**config.mk**
```make
export PLATFORM = ihp-sg13g2
export DESIGN_NAME = tpg_timing_ctrl
export DESIGN_NICKNAME = d
export VERILOG_FILES = /design/src/rtl/tpg_timing_ctrl.sv
export SDC_FILE = /design/constraint.sdc
export NUM_CORES = 1
export LEC_CHECK = 0
export ABC_CLOCK_PERIOD_IN_PS = 2300
export BUFFER_PORTS_ARGS = -buffer_cell sg13g2_buf_2
export CORE_ASPECT_RATIO = 0.5
export CORE_MARGIN = 24
export CORE_UTILIZATION = 50
export CTS_CLUSTER_DIAMETER = 30
export DETAILED_ROUTE_END_ITERATION = 10
export PLACE_DENSITY = 0.76
export SETUP_SLACK_MARGIN = 0.3
export SLEW_MARGIN = 10
export SYNTH_ARGS = -nofsm -noshare
export SYNTH_HDL_FRONTEND = slang
export SYNTH_SLANG_ARGS = --single-unit
export TNS_END_PERCENT = 100
```
**constraint.sdc**
```tcl
create_clock -name clk -period 2.3 [get_ports clk]
set_input_delay 0.575 -clock clk [delete_from_list [all_inputs] [get_ports clk]]
set_output_delay 0.575 -clock clk [all_outputs]
set_load 0.005 [all_outputs]
```
**src/rtl/tpg_timing_ctrl.sv**
```systemverilog
// Timing-set controller for the test pattern generator: shadow register file,
// validated atomic commit to the active set, frame-aligned start/stop and frame counting.
module tpg_timing_ctrl #(
    parameter int H_BITS = 12,
    parameter int V_BITS = 12,
    parameter int FCNT_W = 16
) (
    input  logic              clk,
    input  logic              rst,
    input  logic              wr_vld,
    output logic              wr_rdy,
    input  logic [3:0]        wr_addr,
    input  logic [15:0]       wr_data,
    input  logic              vs_q,
    output logic              tpg_rst,
    output logic [H_BITS-1:0] tHS_START,
    output logic [H_BITS-1:0] tHS_END,
    output logic [H_BITS-1:0] tHACT_START,
    output logic [H_BITS-1:0] tHACT_END,
    output logic [H_BITS-1:0] tH_END,
    output logic [V_BITS-1:0] tVS_START,
    output logic [V_BITS-1:0] tVS_END,
    output logic [V_BITS-1:0] tVACT_START,
    output logic [V_BITS-1:0] tVACT_END,
    output logic [H_BITS-1:0] tV_END,
    output logic              busy,
    output logic              cfg_err,
    output logic [FCNT_W-1:0] frame_cnt
);
    localparam int MW = (H_BITS > V_BITS) ? H_BITS : V_BITS;
    localparam logic [MW-1:0] H_MASK = MW'({H_BITS{1'b1}});
    localparam logic [MW-1:0] V_MASK = MW'({V_BITS{1'b1}});

    typedef enum logic [1:0] {ST_IDLE, ST_START, ST_RUN, ST_STOP_PEND} state_t;

    state_t            state_reg, state_fb, state_next;
    logic              tpg_rst_reg, busy_reg, err_reg, err_next;
    logic              apply_pend_reg, pend_next, vs_d_reg;
    logic [FCNT_W-1:0] frame_cnt_reg;
    logic [MW-1:0]     shadow_reg [10];
    logic [MW-1:0]     active_reg [10];
    logic [MW-1:0]     field_mask [10];
    logic [MW-1:0]     wr_ext;
    logic              fb, wr_fire, ctrl_wr, apply_cmd, cfg_ok;
    logic              commit, count_frame;
    logic              unused_data;

    // Fields 5..8 are vertical; everything else, including tV_END, uses the H width.
    genvar gi;
    generate
        for (gi = 0; gi < 10; gi++) begin : g_mask
            assign field_mask[gi] = (gi >= 5 && gi <= 8) ? V_MASK : H_MASK;
        end
    endgenerate

    assign wr_ext      = MW'(wr_data);
    assign unused_data = ^wr_data[15:3];

    always_comb begin
        fb        = vs_q & ~vs_d_reg;
        wr_fire   = wr_vld & ~apply_pend_reg;
        ctrl_wr   = wr_fire && (wr_addr == 4'd10);
        apply_cmd = ctrl_wr & wr_data[1];
        cfg_ok    = (shadow_reg[0] < shadow_reg[1]) && (shadow_reg[1] <= shadow_reg[4]) &&
                    (shadow_reg[2] < shadow_reg[3]) && (shadow_reg[3] <= shadow_reg[4]) &&
                    (shadow_reg[5] < shadow_reg[6]) && (shadow_reg[6] <= shadow_reg[9]) &&
                    (shadow_reg[7] < shadow_reg[8]) && (shadow_reg[8] <= shadow_reg[9]);
        count_frame = fb && (state_reg == ST_RUN || state_reg == ST_STOP_PEND);

        // Boundary effects are resolved first; a same-cycle command then acts on the result.
        state_fb = state_reg;
        if (state_reg == ST_START)
            state_fb = ST_RUN;
        else if (fb && state_reg == ST_STOP_PEND)
            state_fb = ST_IDLE;

        state_next = state_fb;
        if (ctrl_wr) begin
            if (state_fb == ST_IDLE && wr_data[0])
                state_next = ST_START;
            else if (state_fb == ST_RUN && !wr_data[0])
                state_next = ST_STOP_PEND;
            else if (state_fb == ST_STOP_PEND && wr_data[0])
                state_next = ST_RUN;
        end

        commit    = fb & apply_pend_reg;
        pend_next = apply_pend_reg & ~fb;
        if (apply_cmd && cfg_ok) begin
            if (state_fb == ST_IDLE)
                commit = 1'b1;
            else
                pend_next = 1'b1;
        end

        err_next = err_reg;
        if (apply_cmd && !cfg_ok)
            err_next = 1'b1;
        else if (ctrl_wr && wr_data[2])
            err_next = 1'b0;
    end

    always_ff @(posedge clk) begin
        if (rst) begin
            state_reg      <= ST_IDLE;
            tpg_rst_reg    <= 1'b1;
            busy_reg       <= 1'b0;
            err_reg        <= 1'b0;
            apply_pend_reg <= 1'b0;
            vs_d_reg       <= 1'b0;
            frame_cnt_reg  <= '0;
            for (int i = 0; i < 10; i++) begin
                shadow_reg[i] <= '0;
                active_reg[i] <= '0;
            end
        end else begin
            vs_d_reg       <= vs_q;
            state_reg      <= state_next;
            tpg_rst_reg    <= (state_next == ST_IDLE) || (state_next == ST_START);
            busy_reg       <= (state_next != ST_IDLE);
            err_reg        <= err_next;
            apply_pend_reg <= pend_next;
            if (count_frame)
                frame_cnt_reg <= frame_cnt_reg + FCNT_W'(1);
            for (int i = 0; i < 10; i++) begin
                if (wr_fire && wr_addr == 4'(i))
                    shadow_reg[i] <= wr_ext & field_mask[i];
                if (commit)
                    active_reg[i] <= shadow_reg[i];
            end
        end
    end

    assign wr_rdy      = ~apply_pend_reg;
    assign tpg_rst     = tpg_rst_reg;
    assign busy        = busy_reg;
    assign cfg_err     = err_reg;
    assign frame_cnt   = frame_cnt_reg;
    assign tHS_START   = active_reg[0][H_BITS-1:0];
    assign tHS_END     = active_reg[1][H_BITS-1:0];
    assign tHACT_START = active_reg[2][H_BITS-1:0];
    assign tHACT_END   = active_reg[3][H_BITS-1:0];
    assign tH_END      = active_reg[4][H_BITS-1:0];
    assign tVS_START   = active_reg[5][V_BITS-1:0];
    assign tVS_END     = active_reg[6][V_BITS-1:0];
    assign tVACT_START = active_reg[7][V_BITS-1:0];
    assign tVACT_END   = active_reg[8][V_BITS-1:0];
    assign tV_END      = active_reg[9][H_BITS-1:0];
endmodule

```
# Word-level counts from Yosys, hierarchy flattened
# Memory sizes are Yosys's and may differ from the RTL's.
# Index checks and enable logic that the tools add are counted.
[totals] out_inout_bits=140 reg_bits=23 wordCells=164 mem_bits_rw=240 n_memories=2 input_bits=24
[mem_list] memory="active_reg" words=10 width=12 rd=10 rd_clocked_by_memory_dff=0 write_ports=10 line_no="41" source="logic [MW-1:0] active_reg [10];"
[mem_list] memory="shadow_reg" words=10 width=12 rd=10 rd_clocked_by_memory_dff=0 write_ports=10 line_no="40" source="logic [MW-1:0] shadow_reg [10];"
[op_classes] n_lt_le_gt_ge=8 n_addsub=1 n_eq_ne=16 muxes=67 n_bitwise=28 n_reduce_logical=35
[ops] op="$mux 12" n=20
[ops] op="$le 12x12->1" n=4
[ops] op="$lt 12x12->1" n=4
[ops] op="$mux 1" n=41
[ops] op="$logic_and 1x1->1" n=26
[ops] op="$or 1x1->1" n=20
[ops] op="$add 16x1->16 const B" n=1
[ops] op="$eq 4x3->1 const B" n=4
[ops] op="$eq 4x4->1 const B" n=3
[ops] op="$mux 2" n=6
[ops] op="$eq 2x2->1 const B" n=4
[ops] op="$eq 4x2->1 const B" n=2
[ops] op="$and 1x1->1" n=5
[ops] op="$eq 2x1->1 const B" n=2
[ops] op="$eq 4x1->1 const B" n=1
[ops] op="$logic_not 2->1" n=2
[ops] op="$logic_not 4->1" n=1
[ops] op="$reduce_bool 2->1" n=2
[ops] op="$not 1->1" n=3
[ops] op="$logic_not 1->1" n=2
[ops] op="$logic_or 1x1->1" n=2

# Logic depth before layout (Yosys ltp)
# Gate-level depths: netlist (run 1).
# An unclocked memory read counts as a cell.
[logic_depth] depth_word=15 mapped_depth=13 depth_no_buf=9

# Worst setup path after synthesis (run 1)
# Ideal clock, no wire load.
[synth_path] kind="in2reg" start="input vs_q" end="register frame_cnt_reg[15], in the netlist frame_cnt[15]" path_stages=12 arrival_ns=1.908 n_path_buf=3 setup_slack_ns=0.269 setup_ns=0.122 required_time_ns=2.178 cell_sequence="nor2b_1 buf_8 and2_1 buf_2 and4_1 buf_2 and4_1 nand3_1 nor2_2 nand4_1 xor2_1 nor2_1"
[synth_between] elab_chain_len=2
[synth_lines] item="from (decl)" line_no="14" source="input logic vs_q,"
[synth_lines] item="$and 1x1->1" line_no="60" source="fb = vs_q & ~vs_d_reg;"
[synth_lines] item="$logic_and 1x1->1" line_no="68" source="count_frame = fb && (state_reg == ST_RUN || state_reg == ST_STOP_PEND);"
[synth_lines] item="to (signal assigned)" line_no="124" source="frame_cnt_reg <= frame_cnt_reg + FCNT_W'(1);"
[synth_lines] item="to (decl)" line_no="39" source="logic [FCNT_W-1:0] frame_cnt_reg;"
# No other way between the ends.
# A chain may end at the register's enable or synchronous reset.

==> results of run 1 <==
Yosys cell counts, types with 18 or more instances:
cell type    n
a21oi_1     23
nand3_1     22
xnor2_1     24
xor2_1      21
nor2b_1    263
buf_8       36
a221oi_1    18
mux2_1     240
o21ai_1     36
buf_1       33
nor2_1      69
inv_1       46
nand2b_1    66
dfrbpq_1   263
nand2_1     35
nand4_1     18
power by group through the flow:
stage,combinational [W],sequential [W],clock (W)
detailed placement,0.000305,0.00630,0
global placement,0.000301,0.00630,0
finish,0.000323,0.00626,0.00681
global route,0.000358,0.00626,0.00704
floorplan,0.000258,0.00629,0
CTS,0.000310,0.00625,0.00683
critical path: stages, from the launching register on:
cell      delay, ns
dfrbpq_2       0.18
nor2b_2        0.09
or4_1          0.21
a221oi_1       0.11
nand4_1        0.16
a221oi_1       0.21
nand4_1        0.22
nor4_2         0.21
buf_1          0.11
buf_1          0.08
buf_1          0.07
buf_1          0.07
buf_1          0.07
buf_1          0.06
buf_1          0.07
buf_1          0.07
buf_2          0.07
a21o_1         0.09
layout by cell type, fill, tap and decap left out, types with 11 or more instances in the layout:
cell type / n
nor2b_1: 263
tiehi: 263
dfrbpq_1: 253
mux2_1: 240
buf_2: 170
buf_1: 99
buf_16: 95
nor2_1: 69
nand2b_1: 65
inv_1: 58
o21ai_1: 36
nand2_1: 35
xnor2_1: 24
a21oi_1: 23
nand3_1: 22
xor2_1: 21
a221oi_1: 18
nand4_1: 18
buf_8: 15
nor3_1: 12
inv_2: 11
kinds of logic after synthesis:
logic type	synth area share, %
mux	17.0
buf+inv	7.84
xor+xnor	2.56
compound gates	3.57
other cells	0.0284
simple gates	18.6
flops	50.4
worst max-delay path by stage:
stage | startpoint | endpoint | slack (ns) | depth (start not counted)
after global placement | wr_addr[2] | active_reg[0][80]$_SDFFCE_PN0P_ | 0.15 | 13
final | shadow_reg[0][11]$_SDFFCE_PN0P_ | apply_pend_reg$_SDFF_PP0_ | 0.04 | 17
after floorplan | vs_q | frame_cnt[15]$_SDFFE_PP0P_ | 0.30 | 12
after detailed placement | wr_addr[2] | active_reg[0][47]$_SDFFCE_PN0P_ | 0.11 | 13
after global routing | shadow_reg[0][11]$_SDFFCE_PN0P_ | cfg_err$_SDFFE_PP0P_ | -0.09 | 18
after CTS | shadow_reg[0][11]$_SDFFCE_PN0P_ | active_reg[0][98]$_SDFFCE_PN0P_ | 0.23 | 14
per-layer routing:
| layer | vias up | GRT usage [%] |
|---|---|---|
| Metal5 | - | 0 |
| Metal4 | 3 | 0.244 |
| Metal3 | 253 | 13.0 |
| Metal2 | 4595 | 23.2 |
| Metal1 | 5434 | - |
metrics by stage:
stage / cell area (µm²) / setup slack (ns) / total power [W]
5_1_grt: 32900 / -0.0904 / 0.0137
6_report: 32900 / 0.0386 / 0.0134
3_5_place_dp: 28100 / 0.108 / 0.00660
4_1_cts: 32500 / 0.233 / 0.0134
3_3_place_gp: 28100 / 0.155 / 0.00660
2_1_floorplan: 27500 / 0.301 / 0.00655
area by class of cell:
class,count,area [µm²],share of cell area [%]
Inverter,47,258,0.783
Clock inverter,28,203,0.618
Sequential cell,263,12900,39.2
Multi-Input combinational cell,898,10700,32.5
Clock buffer,81,3500,10.6
Timing Repair Buffer,298,3420,10.4
Tie cell,263,1910,5.80
what timing repair did:
action | CTS | global route
setup buffers | 24 | 12
setup endpoints to repair | 119 | 122
pin swaps | 10 | 7
resized for setup | 45 | 30
==> impl_metrics.toml, run 1 <==
[timing]
tightestPinTransition_ns = 0.394
whs_ns = 0.327
period_minus_slack_ns = 2.26
slew_viol_final = 0
rsz0062_at_grt = "yes"
finalCritPeriodShare_pct = 98.3
setup_violations = 0
setup_tns_ns = 0
fmax_mhz = 442
hold_viol = 0
relSlewSlack_pct = 84.3
final.setup_skew_ns = 0.0110
drv_fanout = 0

[cells_and_area]
num_antenna_cells = 0
syn_to_final_growth_pct = 28.7
layout-drive-gt1-share_pct = 16.9
finalNonFillerCells = 1878
fillers = 2225
final_nets = 1860
final_util_pct = 66.4

[hold_path]
whs_endpoint = "cfg_err$_SDFFE_PP0P_"
hp-start = "cfg_err$_SDFFE_PP0P_"
holdCritPathClass = "flop to flop"
hold_depth = 2

[floorplanning]
tap_cells = 0
die_y_um = 208
die_w_um = 368
rows = 41
fp.coreArea_um2 = 49500
start_util_pct = 51.6
pin_count = 164
die-area_um2 = 76400

[power_and_ir_drop]
ir_drop_uv = 6740
pwr-share-comb_pct = 2.4
powerDensity_nw_per_um2 = 407
clkPwrFrac_pct = 50.8
pwr-share-seq_pct = 46.7
p_int_w = 0.0113
p_leak_nw = 1310
power_switching_w = 0.00213
swShare_pct = 15.9

[place]
dp.cells = 1733
hpwl_um = 39400
globalplace.congestion = 0.490
port_buffers = 159

[drt]
num_vias = 10300
metal3_length_um = 21400
dr.pass1.iters = 5
wl_um = 53000
first_iter_violations = 509
wl_per_cell_um = 28.2
drtAntennaViolNets = 0
top_layer = "Metal5"
wl_metal2_um = 29900
via_per_inst = 5.48
drcViolationCount = 0
wl_metal4_um = 1690

[clock_network]
cts_sinks = 263
cts_max_level = 3
hold_buffers = 0
clkLatencyLatePin_ns = 0.28
cts_root_buf = "buf_16"
clockBufferDepth = 3
path_clk_slew_ns = 0.02
cts_tree = "done"
numCtsBuffers = 65

[worst_setup_path]
cp_data_required_time_ns = 2.46
cp.arrival_ns = 2.42
crit_type = "flop to flop"
cp-start-kind = "flop"
path_max_fanout = 2
end_kind = "flop"
ff2ff_path_depth = 17
r2r-end = "apply_pend_reg$_SDFF_PP0_"
r2r_slack_ns = 0.04
rr_startpoint = "shadow_reg[0][11]$_SDFFCE_PN0P_"

[yosys]
synth_top_area_share_pct = 50.4
syn_area_um2 = 25600
synth_area_leaders = "dfrbpq_1 (50%), mux2_1 (17%), nor2b_1 (9.3%)"
synth_ff_type = "dfrbpq_1"
ys_seq_area_share_pct = 50.4
yosysTopAreaCell = "dfrbpq_1"
ys_ff_latch = 263
avgSynthCellArea_um2 = 19.7
synth_cell_types = 38
synth_cells = 1300
yosysWarningCount = 3

[outcome]
status = "finished clean"

[global_route]
grt.total_usage_pct = 8.81
grt_first_pass_wirelength_um = 77600
antenna_found_initial = 0
grt_max_degree = 9
gr-total-overflow = 0
grt_pass1_vias = 10400

[flow_run]
cap_violations = 0
Note: power is estimated with default switching activity, not from simulation.
==> run 2, diff against run 1 <==
--- a/config.mk
+++ b/config.mk
@@ -5,8 +5,8 @@
 export SDC_FILE = /design/constraint.sdc
 export NUM_CORES = 1
 export LEC_CHECK = 0
-export ABC_CLOCK_PERIOD_IN_PS = 2300
-export BUFFER_PORTS_ARGS = -buffer_cell sg13g2_buf_2
+export ABC_CLOCK_PERIOD_IN_PS = 2600
+export BUFFER_PORTS_ARGS = -buffer_cell sg13g2_buf_1
 export CORE_ASPECT_RATIO = 0.5
 export CORE_MARGIN = 24
 export CORE_UTILIZATION = 50
==> constraint.sdc (replaced) <==
create_clock -name clk -period 2.6 [get_ports clk]
set_input_delay 0.65 -clock clk [delete_from_list [all_inputs] [get_ports clk]]
set_output_delay 0.65 -clock clk [all_outputs]
set_load 0.005 [all_outputs]
==> impl_metrics.toml, run 2 (synthesis gave the netlist of run 1 again) <==
[outcome]
status = "finished clean"

[clock_network]
cts_tree = "done"
clockBufferDepth = 3
cts_max_level = 3
path_clk_slew_ns = 0.02
hold_buffers = 0
numCtsBuffers = 58
clkLatencyLatePin_ns = 0.28
cts_root_buf = "buf_16"
cts_sinks = 263

[floorplanning]
tap_cells = 0
fp.coreArea_um2 = 49500
pin_count = 164
die_y_um = 208
start_util_pct = 51.6
die_w_um = 368
rows = 41
die-area_um2 = 76400

[timing]
setup_tns_ns = 0
whs_ns = 0.307
fmax_mhz = 458
finalCritPeriodShare_pct = 84.0
relSlewSlack_pct = 85.8
drv_fanout = 0
slew_viol_final = 0
final.setup_skew_ns = 0.00710
hold_viol = 0
period_minus_slack_ns = 2.18
tightestPinTransition_ns = 0.355
setup_violations = 0
rsz0062_at_grt = "no"

[global_route]
antenna_found_initial = 0
grt.total_usage_pct = 8.33
grt_first_pass_wirelength_um = 73800
gr-total-overflow = 0
grt_max_degree = 9
grt_pass1_vias = 10300

[worst_setup_path]
cp_top_family = "simple AND/OR/NAND/NOR gates"
cp_num_buf_inv = 5
ff2ff_path_depth = 14
path_depth = 14
cp_data_required_time_ns = 2.76
path_max_fanout = 6
cp_slowest_stage_delay_ns = 0.25
cp-start-kind = "flop"
end_kind = "flop"
cp.arrival_ns = 2.34
crit_chain = "nand2b_1, nand4_1, nor4_1, nand3_1, a22oi_1, o21ai_1, buf_2, nor4_2, a221oi_1, buf_1, buf_4, buf_2, buf_1, mux2_1"
crit_type = "flop to flop"
rr_startpoint = "shadow_reg[0][81]$_SDFFCE_PN0P_"
slowest_stage = "nand3_1"
r2r-end = "active_reg[0][84]$_SDFFCE_PN0P_"
critPathLaunch = "shadow_reg[0][81]$_SDFFCE_PN0P_"
r2r_slack_ns = 0.42
endpoint = "active_reg[0][84]$_SDFFCE_PN0P_"

[place]
globalplace.congestion = 0.487
port_buffers = 159
hpwl_um = 38100

[drt]
drtAntennaViolNets = 0
top_layer = "Metal4"
via_per_inst = 5.45
num_vias = 9960
first_iter_violations = 447
dr.pass1.iters = 5
wl_metal4_um = 1080
wl_um = 49700
metal3_length_um = 20900
drcViolationCount = 0
wl_metal2_um = 27700
wl_per_cell_um = 27.2

[cells_and_area]
final_cell_mix = "tiehi (263), nor2b_1 (262), dfrbpq_1 (258)"
num_antenna_cells = 0
layout-drive-gt1-share_pct = 6.68
final_nets = 1814
syn_to_final_growth_pct = 21.6
fillers = 2356
final_common_cell = "tiehi"

[flow_run]
cap_violations = 0

[power_and_ir_drop]
power.total_w = 0.0114
ir_drop_uv = 6540
p_leak_nw = 1380
powerDensity_nw_per_um2 = 366

[hold_path]
holdCritPathClass = "flop to flop"
==> run 2: per-layer routing <==
layer   GRT usage (%)  up-vias
Metal5              0        -
Metal4         0.0625        0
Metal3           12.9      181
Metal2           21.4     4450
Metal1              -     5329
==> run 2: metrics by stage <==
| stage | util (%) | worst slack [ns] | cells | cell area, µm² |
|---|---|---|---|---|
| after global placement | 55.7 | 0.216 | 1723 | 27600 |
| after global routing | 62.7 | 0.281 | 1826 | 31100 |
| after detailed placement | 55.7 | 0.213 | 1723 | 27600 |
| after CTS | 62.5 | 0.312 | 1820 | 31000 |
| after floorplan | - | 0.494 | 1562 | 27500 |
| final | 62.7 | 0.417 | 1826 | 31100 |
==> run 2: worst min path at each step <==
stage                          from              endpoint  slack (ns)  depth (start not counted)
2_1_floorplan  cfg_err$_SDFFE_PP0P_  cfg_err$_SDFFE_PP0P_        0.29                          2
3_5_place_dp   cfg_err$_SDFFE_PP0P_  cfg_err$_SDFFE_PP0P_        0.29                          2
3_3_place_gp   cfg_err$_SDFFE_PP0P_  cfg_err$_SDFFE_PP0P_        0.29                          2
4_1_cts        cfg_err$_SDFFE_PP0P_  cfg_err$_SDFFE_PP0P_        0.31                          2
6_report       cfg_err$_SDFFE_PP0P_  cfg_err$_SDFFE_PP0P_        0.31                          2
5_1_grt        cfg_err$_SDFFE_PP0P_  cfg_err$_SDFFE_PP0P_        0.33                          2
==> run 2: cell type report <==
type	instances	area, µm²	share of cell area (%)
Sequential cell	263	12900	41.5
Multi-Input combinational cell	898	10700	34.4
Clock buffer	75	3230	10.4
Timing Repair Buffer	259	1970	6.33
Tie cell	263	1910	6.14
Inverter	47	258	0.829
Clock inverter	21	147	0.473
==> run 2: power by group <==
part           total (W)  internal [W]  switching [W]
Combinational   0.000272     0.0000864       0.000186
Clock            0.00558       0.00400        0.00158
Sequential       0.00553       0.00552      0.0000181
Total             0.0114       0.00960        0.00178
==> run 2: worst min-delay path, delay by kind of cell (launching register included) <==
family          cells  cell delay, ns
simple gates        1            0.04
compound gates      1            0.06
flops               1            0.17
==> run 2: timing repair <==
item / 4_1_cts / 5_1_grt
endpoints found under the hold margin: 0 / 0
pin swaps: 1 / 11
setup buffers: 1 / 6
gates cloned: 0 / 0
resized for setup: 0 / 18
setup endpoints to repair: 34 / 105
==> run 3, diff against run 2 <==
--- a/config.mk
+++ b/config.mk
@@ -5,14 +5,14 @@
 export SDC_FILE = /design/constraint.sdc
 export NUM_CORES = 1
 export LEC_CHECK = 0
-export ABC_CLOCK_PERIOD_IN_PS = 2600
+export ABC_CLOCK_PERIOD_IN_PS = 1800
 export BUFFER_PORTS_ARGS = -buffer_cell sg13g2_buf_1
 export CORE_ASPECT_RATIO = 0.5
 export CORE_MARGIN = 24
 export CORE_UTILIZATION = 50
 export CTS_CLUSTER_DIAMETER = 30
 export DETAILED_ROUTE_END_ITERATION = 10
-export PLACE_DENSITY = 0.76
+export PLACE_DENSITY = 0.79
 export SETUP_SLACK_MARGIN = 0.3
 export SLEW_MARGIN = 10
 export SYNTH_ARGS = -nofsm -noshare
==> constraint.sdc (replaced) <==
create_clock -name clk -period 1.8 [get_ports clk]
set_input_delay 0.45 -clock clk [delete_from_list [all_inputs] [get_ports clk]]
set_output_delay 0.45 -clock clk [all_outputs]
set_load 0.005 [all_outputs]
==> impl_metrics.toml, run 3 (synthesis gave the netlist of run 1 again) <==
[timing]
fin_ws_ns = -0.291
slew_viol_final = 0
final.setup_skew_ns = 0.00872
drv_fanout = 0
finalCritPeriodShare_pct = 116
fmax_mhz = 478
period_minus_slack_ns = 2.09
setup_violations = 120
relSlewSlack_pct = 84.0
tightestPinTransition_ns = 0.402
hold_viol = 0
rsz0062_at_grt = "yes"

[floorplanning]
tap_cells = 0
die-area_um2 = 76400
die_y_um = 208
die_w_um = 368
start_util_pct = 51.6
fp.coreArea_um2 = 49500
pin_count = 164
rows = 41

[clock_network]
clockBufferDepth = 3
numCtsBuffers = 60
cts_tree = "done"
cts_sinks = 263
cts_root_buf = "buf_16"
path_clk_slew_ns = 0.02
hold_buffers = 0
clkLatencyLatePin_ns = 0.28
cts_max_level = 3

[worst_setup_path]
path_depth = 15
crit_type = "flop to flop"
rr_startpoint = "shadow_reg[0][80]$_SDFFCE_PN0P_"
path_max_fanout = 6
cp.arrival_ns = 2.25
cp_num_buf_inv = 6
r2r_slack_ns = -0.29
cp_slowest_stage_delay_ns = 0.20
cp_top_family = "buffers and inverters"
critPathLaunch = "shadow_reg[0][80]$_SDFFCE_PN0P_"
cp-start-kind = "flop"
cp_data_required_time_ns = 1.96
r2r-end = "active_reg[0][61]$_SDFFCE_PN0P_"
slowest_stage = "dfrbpq_1"
crit_chain = "buf_1, nand2b_1, o21ai_1, a21oi_1, o21ai_1, a22oi_1, a221oi_1, buf_2, nor3_2, a221oi_1, buf_2, buf_4, buf_8, buf_1, mux2_1"
end_kind = "flop"
ff2ff_path_depth = 15
endpoint = "active_reg[0][61]$_SDFFCE_PN0P_"

[drt]
wl_um = 54900
first_iter_violations = 503
wl_per_cell_um = 27.0
drtAntennaViolNets = 0
via_per_inst = 5.33
drcViolationCount = 0
dr.pass1.iters = 4
num_vias = 10900

[hold_path]
holdCritPathClass = "flop to flop"

[flow_run]
cap_violations = 0

[power_and_ir_drop]
pwr-share-comb_pct = 2.7
ir_drop_uv = 7110
swShare_pct = 15.9
power_switching_w = 0.00272
p_int_w = 0.0144
clkPwrFrac_pct = 50.6
pwr-share-seq_pct = 46.7
p_leak_nw = 1270
powerDensity_nw_per_um2 = 510

[outcome]
status = "finished with violations"
violations = "negative setup slack"

[cells_and_area]
layout-drive-gt1-share_pct = 9.33
syn_to_final_growth_pct = 31.1
final_nets = 2018
final_cell_mix = "buf_1 (398), tiehi (263), nor2b_1 (260)"
num_antenna_cells = 0
fin_area_um2 = 33500
fillers = 2176
finalNonFillerCells = 2036
final_common_cell = "buf_1"
final_util_pct = 67.7

[place]
dp.cells = 1913
hpwl_um = 41300
globalplace.congestion = 0.495
post_dp_cell_area_um2 = 29400
port_buffers = 159

[global_route]
grt_pass1_vias = 11100
antenna_found_initial = 0
grt_max_degree = 9
grt_first_pass_wirelength_um = 81300
gr-total-overflow = 0
grt.total_usage_pct = 9.24
run 3: cell types whose count changed in the layout (fill, tap and decap cells not counted), sizes merged:
cell  before  now
buf      334  544
run 3: repair_timing:
| action | 4_1_cts | 5_1_grt |
|---|---|---|
| setup buffers | 5 | 14 |
| endpoints found under the setup margin | 125 | 176 |
| resized for setup | 21 | 21 |
| pin swaps | 6 | 16 |
run 3: through the flow:
stage / TNS (ns) / setup slack, ns / power [W] / hold WS (ns)
6_report: -31.07 / -0.291 / 0.0171 / 0.310
5_1_grt: -45.90 / -0.427 / 0.0174 / 0.287
4_1_cts: -31.07 / -0.290 / 0.0171 / 0.292
3_5_place_dp: -40.45 / -0.384 / 0.00848 / 0.295
3_3_place_gp: -37.51 / -0.344 / 0.00847 / 0.288
2_1_floorplan: 0 / 0.00372 / 0.00837 / 0.285
run 3: final cells by class:
class / count / area, µm² / share of cell area, %
flip-flops and latches: 263 / 12900 / 38.5
clock buffers: 83 / 3500 / 10.5
clock inverters: 21 / 158 / 0.471
inverters: 47 / 259 / 0.774
multi-input cells: 898 / 10700 / 32.0
tie cells: 263 / 1910 / 5.69
repair buffers: 461 / 4070 / 12.1
run 3: routing by layer:
metal	GRT usage (%)	wire, µm	vias up
Metal1	-	-	5737
Metal2	24.1	30700	4859
Metal3	14.0	22600	264
Metal4	0.159	1620	0
Metal5	0	0	-
run 3: power groups by stage:
| stage | registers, W | logic, W | clock network [W] |
|---|---|---|---|
| floorplan | 0.00804 | 0.000331 | 0 |
| global placement | 0.00804 | 0.000424 | 0 |
| detailed placement | 0.00805 | 0.000431 | 0 |
| CTS | 0.00798 | 0.000437 | 0.00870 |
| global route | 0.00799 | 0.000504 | 0.00895 |
| finish | 0.00799 | 0.000458 | 0.00866 |
run 3: how the worst min path moves through the flow:
stage                                    start              endpoint  cells past startpoint
final                     cfg_err$_SDFFE_PP0P_  cfg_err$_SDFFE_PP0P_                      2
after global routing                      vs_q   vs_d_reg$_SDFF_PP0_                      2
after CTS                                 vs_q   vs_d_reg$_SDFF_PP0_                      2
after detailed placement  cfg_err$_SDFFE_PP0P_  cfg_err$_SDFFE_PP0P_                      2
after global placement    cfg_err$_SDFFE_PP0P_  cfg_err$_SDFFE_PP0P_                      2
after floorplan           cfg_err$_SDFFE_PP0P_  cfg_err$_SDFFE_PP0P_                      2
run 3: worst register-to-register path, stage by stage (launching register included):
cell	delay, ns
dfrbpq_1	0.20
buf_1	0.12
nand2b_1	0.07
o21ai_1	0.14
a21oi_1	0.09
o21ai_1	0.12
a22oi_1	0.10
a221oi_1	0.14
buf_2	0.16
nor3_2	0.06
a221oi_1	0.14
buf_2	0.14
buf_4	0.12
buf_8	0.09
buf_1	0.10
mux2_1	0.16
